<file path="config.mk">
export PLATFORM = asap7
export DESIGN_NAME = m16_pattern_filler
export DESIGN_NICKNAME = d
export VERILOG_FILES = /design/src/rtl/m16_filler_pkg.sv /design/src/rtl/m16_pattern_chan.sv /design/src/rtl/m16_pattern_filler.sv
export SDC_FILE = /design/constraint.sdc
export NUM_CORES = 1
export LEC_CHECK = 0
export BUFFER_PORTS_ARGS = -buffer_cell BUFx4_ASAP7_75t_R
export CAP_MARGIN = 25
export CORE_MARGIN = 1
export CORE_UTILIZATION = 52
export CORNER = BC
export CTS_CLUSTER_DIAMETER = 5
export DETAILED_ROUTE_END_ITERATION = 16
export PLACE_DENSITY = 0.78
export SYNTH_ARGS = -nofsm -noshare
export SYNTH_HDL_FRONTEND = slang
export SYNTH_SLANG_ARGS = --single-unit
export TNS_END_PERCENT = 10
</file>
<file path="constraint.sdc">
# times in ps, capacitances in fF
create_clock -name clk -period 340 [get_ports clk]
set_input_delay 85 -clock clk [delete_from_list [all_inputs] [get_ports clk]]
set_output_delay 85 -clock clk [all_outputs]
set_load 0.5 [all_outputs]
</file>
<file path="src/rtl/m16_filler_pkg.sv">
// Shared definitions for the M16 pattern filler: channel modes, default
// idle word and a channel configuration record at the default widths.
package m16_filler_pkg;

    // Channel pattern modes; encoding matches the cfg_mode port values.
    typedef enum logic [2:0] {
        MODE_OFF    = 3'd0,
        MODE_CONST  = 3'd1,
        MODE_UP     = 3'd2,
        MODE_DOWN   = 3'd3,
        MODE_UPDOWN = 3'd4,
        MODE_GRP_UP = 3'd5
    } mode_e;

    localparam int DEF_WORD_W = 12;
    localparam int DEF_PTR_W  = 11;
    localparam int DEF_CNT_W  = 10;
    localparam int DEF_GRP_W  = 5;

    // Word returned when no channel supplies data.
    localparam logic [DEF_WORD_W-1:0] DEF_IDLE_WORD = 12'h002;

    // One channel's programmed configuration at the default widths.
    typedef struct packed {
        mode_e                mode;
        logic [DEF_PTR_W-1:0] slot;
        logic [DEF_PTR_W-1:0] mask;
        logic [DEF_CNT_W-1:0] init;
        logic [DEF_GRP_W-1:0] grp;
    } chan_cfg_t;

    // Raw mode field to enum; unused encodings disable the channel.
    function automatic mode_e decode_mode(input logic [2:0] raw);
        mode_e m;
        case (raw)
            3'd1:    m = MODE_CONST;
            3'd2:    m = MODE_UP;
            3'd3:    m = MODE_DOWN;
            3'd4:    m = MODE_UPDOWN;
            3'd5:    m = MODE_GRP_UP;
            default: m = MODE_OFF;
        endcase
        return m;
    endfunction

    // True for modes whose value comes from the stepping counter.
    function automatic logic is_counter(input mode_e m);
        return (m == MODE_UP) || (m == MODE_DOWN) ||
               (m == MODE_UPDOWN) || (m == MODE_GRP_UP);
    endfunction

endpackage

</file>
<file path="src/rtl/m16_pattern_chan.sv">
// One pattern channel: configuration registers, slot matcher, counter with
// direction bit, and the once-per-frame armed flag.
module m16_pattern_chan
    import m16_filler_pkg::*;
#(
    parameter int PTR_W = 11,
    parameter int CNT_W = 10,
    parameter int GRP_W = 5
) (
    input  logic             i_clk,
    input  logic             i_rst_n,
    input  logic             i_get,
    input  logic [PTR_W-1:0] i_ptr,
    input  logic [GRP_W-1:0] i_grp,
    input  logic             i_cfg_we,
    input  logic [2:0]       i_cfg_mode,
    input  logic [PTR_W-1:0] i_cfg_slot,
    input  logic [PTR_W-1:0] i_cfg_mask,
    input  logic [CNT_W-1:0] i_cfg_init,
    input  logic [GRP_W-1:0] i_cfg_grp,
    input  logic             i_step,
    output logic             o_match,
    output logic [CNT_W-1:0] o_value,
    output logic             o_group_ok,
    output logic             o_armed
);

    mode_e            r_mode;
    logic [PTR_W-1:0] r_slot;
    logic [PTR_W-1:0] r_mask;
    logic [CNT_W-1:0] r_init;
    logic [GRP_W-1:0] r_grp;
    logic [CNT_W-1:0] r_cnt;
    logic             r_dir_down;
    logic             r_armed;

    logic             w_match;
    logic [CNT_W-1:0] w_cnt_next;
    logic             w_dir_next;

    assign w_match    = (r_mode != MODE_OFF) &&
                        ((i_ptr & r_mask) == (r_slot & r_mask));
    assign o_match    = w_match;
    assign o_value    = (r_mode == MODE_CONST) ? r_init : r_cnt;
    assign o_group_ok = (r_mode != MODE_GRP_UP) || (i_grp == r_grp);
    assign o_armed    = r_armed;

    // Next counter value and direction for one step in the current mode.
    always_comb begin
        w_cnt_next = r_cnt;
        w_dir_next = r_dir_down;
        case (r_mode)
            MODE_UP, MODE_GRP_UP: w_cnt_next = r_cnt + CNT_W'(1);
            MODE_DOWN:            w_cnt_next = r_cnt - CNT_W'(1);
            MODE_UPDOWN: begin
                // Turn at an extreme: flip direction and move away from it in
                // the same step, so each extreme is emitted exactly once.
                if (!r_dir_down) begin
                    if (r_cnt == '1) begin
                        w_dir_next = 1'b1;
                        w_cnt_next = r_cnt - CNT_W'(1);
                    end else begin
                        w_cnt_next = r_cnt + CNT_W'(1);
                    end
                end else begin
                    if (r_cnt == '0) begin
                        w_dir_next = 1'b0;
                        w_cnt_next = r_cnt + CNT_W'(1);
                    end else begin
                        w_cnt_next = r_cnt - CNT_W'(1);
                    end
                end
            end
            default: ;
        endcase
    end

    // Config load, counter stepping and armed flag maintenance.
    always_ff @(posedge i_clk) begin
        if (!i_rst_n) begin
            r_mode     <= MODE_OFF;
            r_slot     <= '0;
            r_mask     <= '0;
            r_init     <= '0;
            r_grp      <= '0;
            r_cnt      <= '0;
            r_dir_down <= 1'b0;
            r_armed    <= 1'b1;
        end else if (i_cfg_we) begin
            // A config write takes priority over any step on this channel.
            r_mode     <= decode_mode(i_cfg_mode);
            r_slot     <= i_cfg_slot;
            r_mask     <= i_cfg_mask;
            r_init     <= i_cfg_init;
            r_grp      <= i_cfg_grp;
            r_cnt      <= i_cfg_init;
            r_dir_down <= 1'b0;
            r_armed    <= 1'b1;
        end else if (i_get) begin
            if (i_step) begin
                if (is_counter(r_mode)) begin
                    r_cnt      <= w_cnt_next;
                    r_dir_down <= w_dir_next;
                end
                r_armed <= 1'b0;
            end else if (!w_match) begin
                r_armed <= 1'b1;
            end
        end
    end

endmodule

</file>
<file path="src/rtl/m16_pattern_filler.sv">
// Telemetry word filler: NUM_CH pattern channels, lowest-index priority
// select, output word formatting and registered data/valid outputs.
module m16_pattern_filler
    import m16_filler_pkg::*;
#(
    parameter int                WORD_W    = 12,
    parameter int                PTR_W     = 11,
    parameter int                CNT_W     = 10,
    parameter int                GRP_W     = 5,
    parameter int                NUM_CH    = 8,
    parameter logic [WORD_W-1:0] IDLE_WORD = WORD_W'(DEF_IDLE_WORD),
    localparam int               CH_W      = (NUM_CH > 1) ? $clog2(NUM_CH) : 1
) (
    input  logic              clk,
    input  logic              reset,
    input  logic              bufGetWord,
    input  logic [PTR_W-1:0]  bufRdPointer,
    input  logic [GRP_W-1:0]  numGrp,
    input  logic              cfg_we,
    input  logic [CH_W-1:0]   cfg_ch,
    input  logic [2:0]        cfg_mode,
    input  logic [PTR_W-1:0]  cfg_slot,
    input  logic [PTR_W-1:0]  cfg_mask,
    input  logic [CNT_W-1:0]  cfg_init,
    input  logic [GRP_W-1:0]  cfg_grp,
    output logic [WORD_W-1:0] dataWord,
    output logic              dataValid
);

    localparam int PAD_W = WORD_W - 1 - CNT_W;

    logic [NUM_CH-1:0] w_ch_we;
    logic [NUM_CH-1:0] w_match;
    logic [NUM_CH-1:0] w_group_ok;
    logic [NUM_CH-1:0] w_armed;
    logic [NUM_CH-1:0] w_step;
    logic [CNT_W-1:0]  w_value [NUM_CH];

    logic              w_hit;
    logic              w_win_grp_ok;
    logic [CNT_W-1:0]  w_win_value;
    logic [NUM_CH-1:0] w_win_onehot;
    logic [WORD_W-1:0] w_fmt_word;
    logic [WORD_W-1:0] w_out_word;

    logic [WORD_W-1:0] r_data_word;
    logic              r_data_valid;

    for (genvar g = 0; g < NUM_CH; g++) begin : g_ch
        assign w_ch_we[g] = cfg_we && (cfg_ch == CH_W'(g));

        m16_pattern_chan #(
            .PTR_W (PTR_W),
            .CNT_W (CNT_W),
            .GRP_W (GRP_W)
        ) u_chan (
            .i_clk      (clk),
            .i_rst_n    (reset),
            .i_get      (bufGetWord),
            .i_ptr      (bufRdPointer),
            .i_grp      (numGrp),
            .i_cfg_we   (w_ch_we[g]),
            .i_cfg_mode (cfg_mode),
            .i_cfg_slot (cfg_slot),
            .i_cfg_mask (cfg_mask),
            .i_cfg_init (cfg_init),
            .i_cfg_grp  (cfg_grp),
            .i_step     (w_step[g]),
            .o_match    (w_match[g]),
            .o_value    (w_value[g]),
            .o_group_ok (w_group_ok[g]),
            .o_armed    (w_armed[g])
        );
    end

    // Lowest-index matching channel wins; capture its value and group status.
    always_comb begin
        w_hit        = 1'b0;
        w_win_grp_ok = 1'b0;
        w_win_value  = '0;
        w_win_onehot = '0;
        for (int unsigned i = 0; i < NUM_CH; i++) begin
            if (w_match[i] && !w_hit) begin
                w_hit           = 1'b1;
                w_win_grp_ok    = w_group_ok[i];
                w_win_value     = w_value[i];
                w_win_onehot[i] = 1'b1;
            end
        end
    end

    // Only an armed winner whose group requirement is met advances.
    assign w_step     = {NUM_CH{bufGetWord && w_win_grp_ok}} & w_win_onehot & w_armed;
    assign w_fmt_word = WORD_W'(w_win_value) << PAD_W;
    assign w_out_word = (w_hit && w_win_grp_ok) ? w_fmt_word : IDLE_WORD;

    // Register the selected word on each request; hold it otherwise.
    always_ff @(posedge clk) begin
        if (!reset) begin
            r_data_word  <= '0;
            r_data_valid <= 1'b0;
        end else begin
            r_data_valid <= bufGetWord;
            if (bufGetWord) begin
                r_data_word <= w_out_word;
            end
        end
    end

    assign dataWord  = r_data_word;
    assign dataValid = r_data_valid;

endmodule

</file>
==> flow_metrics.env <==
export IMPL_skew_ps=11.4
export IMPL_syn_instance_count=2838
export IMPL_rows=98
export IMPL_hold_class="input pin to register"
export IMPL_top_level_ports=76
export IMPL_vias=28400
export IMPL_grt_start_max_net_pins=99
export IMPL_max_freq_ghz=2.94
export IMPL_path_delay_family="simple AND/OR/NAND/NOR gates"
export IMPL_areaGrowthSynthToFinish_pct=10.6
export IMPL_grtUsagem4=0.0295
export IMPL_dr_pass1_iters=5
export IMPL_avgSynthCellArea_um2=0.130
export IMPL_p_leak_nw=293
export IMPL_setup_tns_final_ps=0
export IMPL_die_h_um=28.6
export IMPL_grt_ovfl_total=0
export IMPL_dieArea_um2=820
export IMPL_final_cells=3160
export IMPL_cp_required_ps=406
export IMPL_start_util=0.525
export IMPL_fp_dieW_um=28.6
export IMPL_drt_initial_drc_count=974
export IMPL_rrSetupSlack_ps=0.3
export IMPL_post_cts_setup_buffers=0
export IMPL_peakVddDrop_v=0.00720
export IMPL_rr_startpoint="g_ch[2].u_chan.r_slot[7]"
export IMPL_drive_gt1_frac=0.413
export IMPL_rsz0062_at_grt="no"
export IMPL_cpPeakStageDelay_ps=43
export IMPL_cp_start_kind="register"
export IMPL_ctsHoldBuffers=0
export IMPL_crit_chain="XOR2x2, OA22x2, AND5x1, AOI22x1, AND3x4, AO22x2, OR3x2, BUFx6f, NAND2x2, OA211x2"
export IMPL_ant_nets=0
export IMPL_grt_pass1_wl_um=14100
export IMPL_cp_depth=10
export IMPL_gp_congestion=0.607
export IMPL_route_detailed_drc=0
export IMPL_finalCritPeriodShare=0.999
export IMPL_grt_total_usage=0.134
export IMPL_ys_seq_area_frac=0.337
export IMPL_ys_seq_elements=427
export IMPL_max_slew_margin_rel=0.500
export IMPL_hold_depth=2
export IMPL_wirelength_um=9500
export IMPL_htree_levels=2
export IMPL_worstPathMaxFanout=23
export IMPL_cts_tree="built"
export IMPL_grt_pass1_vias=24900
export IMPL_worstMarginPinSlew_ps=160
export IMPL_layout_nets=2929
export IMPL_global_route_usage_m2=0.305
export IMPL_drv_cap=0
export IMPL_worst_hold_startpoint="cfg_grp[4]"
export IMPL_cts_resized_gates=0
export IMPL_cts_root_buf="BUFx8"
export IMPL_synthFlopType="DFFHQNx1"
export IMPL_io_buffers=73
export IMPL_status="complete, no violations"
export IMPL_grt_busiest_layer="M2"
export IMPL_synth_top_area_frac=0.337
export IMPL_async_flop_share=0
export IMPL_gr_usage_m3=0.284
export IMPL_core_um2=703
export IMPL_synthTopCellsByArea="DFFHQNx1 34%, OA211x2 12%, NAND2x1 8.9%, XOR2x2 5.5%, BUFx2 4.6%"
export IMPL_cp_num_buf_inv=1
export IMPL_slew_viol_final=0
export IMPL_critPathKind="register to register"
export IMPL_clkLatencyLatePin_ps=82
export IMPL_numCtsBuffers=58
export IMPL_postPlaceCellArea_um2=380
export IMPL_wl_per_cell_um=3.01
export IMPL_dp_cells=3052
export IMPL_synth_warnings=1
export IMPL_cts_reportedPaths_clkPinSlew_ps=12
export IMPL_power_density_nw_per_um2=15000
export IMPL_yosysUniqueCellTypes=43
export IMPL_cp_data_arrival_time_ps=406
export IMPL_setup_viol=0
export IMPL_syn_area_um2=369
export IMPL_min_period_ps=340
export IMPL_reg2reg_to="g_ch[5].u_chan.r_cnt[8]"
export IMPL_antenna_cells=0
export IMPL_critPathSlowestCell="DFFHQNx1"
export IMPL_end_kind="register"
export IMPL_n_fill_cell=3152
export IMPL_place_hpwl_um=6620
export IMPL_clockBufferDepth=3
export IMPL_cts_sinks=427
export IMPL_drt_vias_per_instance=9.00
export IMPL_yosysTopAreaCell="DFFHQNx1"
export IMPL_worstHoldEndpoint="g_ch[3].u_chan.r_grp[4]"
export IMPL_final_area_um2=408
export IMPL_finalHoldViolations=0
export IMPL_r2r_cells=10
[cells in the mapped netlist (8+ instances only)]
library cell	n
OAI22x1	8
XOR2x2	127
OAI21x1	30
BUFx3	10
OA22x2	48
BUFx2	231
OR2x2	55
OR5x1	18
AO21x1	117
INVx1	175
AO32x1	26
OA21x2	54
DFFHQNx1	427
AO221x1	85
AND4x1	89
AND5x1	34
NOR2x1	38
XNOR2x2	59
NAND3x1	9
OA211x2	384
OR4x1	26
AND2x2	115
OR3x1	87
AOI211x1	8
AND3x1	132
NAND2x1	377
AOI21x1	15
[layer usage]
layer / part of all wire / wire, um
M5: 0.030 / 282
M7: 0.00053 / 5
M4: 0.13 / 1210
M2: 0.33 / 3180
M6: 0.00032 / 3
M3: 0.51 / 4820
[worst max-delay path by stage]
stage                        startpoint                       to
2_1_floorplan           bufRdPointer[3]  g_ch[2].u_chan.r_cnt[6]
3_3_place_gp            bufRdPointer[7]  g_ch[1].u_chan.r_cnt[0]
3_5_place_dp            bufRdPointer[7]  g_ch[1].u_chan.r_cnt[3]
4_1_cts        g_ch[0].u_chan.r_slot[0]  g_ch[6].u_chan.r_cnt[9]
5_1_grt        g_ch[0].u_chan.r_slot[0]  g_ch[1].u_chan.r_cnt[3]
6_report       g_ch[2].u_chan.r_slot[7]  g_ch[5].u_chan.r_cnt[8]
[final cells by class]
class / instances / area, um2 / area share
clock buffer: 80 / 23.9 / 0.0585
clock inverter: 28 / 4.62 / 0.0113
inverter: 175 / 7.65 / 0.0188
multi-input combinational: 1982 / 218 / 0.534
sequential: 427 / 125 / 0.305
tap: 246 / 7.17 / 0.0176
tie: 2 / 0.0875 / 0.000214
timing repair buffer: 220 / 22.4 / 0.0548
[layout by cell type (no fill, tap or decap), types with 6 or more instances in the layout]
cell type	Yosys	final
AND3x1	132	131
NAND2x2	6	10
AOI21x1	15	15
OR4x1	26	26
AOI211x1	8	8
NAND2x1	377	373
INVx1	175	175
OAI21x1	30	30
BUFx16f	0	54
INVx5	0	10
BUFx6f	7	35
AND5x1	34	34
OA22x2	48	48
BUFx4	0	72
OA211x2	384	384
NOR2x1	38	38
DFFHQNx1	427	427
AO221x1	85	85
BUFx3	10	112
XOR2x2	127	127
BUFx12	0	9
OAI22x1	8	8
BUFx24	0	7
OR5x1	18	18
AND2x2	115	115
XNOR2x2	59	59
OR3x2	1	6
NAND3x1	9	9
OA21x2	54	54
AO21x1	117	117
AO32x1	26	26
AND4x1	89	89
OR2x2	55	55
OR3x1	87	82
[where the power goes]
part | switching, W | internal (W)
Combinational | 0.000456 | 0.000427
Clock | 0.00107 | 0.00209
Sequential | 0.0000715 | 0.00200
Total | 0.00160 | 0.00452
[through the flow]
| step | setup slack (ps) | hold slack, ps | util | power [W] |
|---|---|---|---|---|
| 2_1_floorplan | -18.4 | 35.1 | - | 0.00281 |
| 3_3_place_gp | -44.2 | 36.2 | 0.540 | 0.00298 |
| 3_5_place_dp | -48.5 | 37.1 | 0.540 | 0.00299 |
| 4_1_cts | 14.9 | 27.2 | 0.581 | 0.00610 |
| 5_1_grt | 0.0477 | 29.7 | 0.581 | 0.00621 |
| 6_report | 0.270 | 34.9 | 0.581 | 0.00612 |
[registers in the layout, indices dropped and copies added, names as in the netlist]
signal / cells
g_ch.u_chan.r_init: 80
dataWord: 10
g_ch.u_chan.r_cnt: 80
g_ch.u_chan.r_dir_down: 8
g_ch.u_chan.r_mode: 24
g_ch.u_chan.r_grp: 40
g_ch.u_chan.r_slot: 88
g_ch.u_chan.o_armed: 8
g_ch.u_chan.r_mask: 88
dataValid: 1
[logic make-up after synthesis]
kind of cell           Yosys count  share of synthesized area
other                            1                   0.000119
buffers and inverters          428                     0.0731
AO/OA/AOI/OAI                  801                      0.259
XOR/XNOR                       187                     0.0813
flip-flops                     427                      0.337
AND/OR/NAND/NOR                994                      0.249
Power figures use the tool's default switching activity.
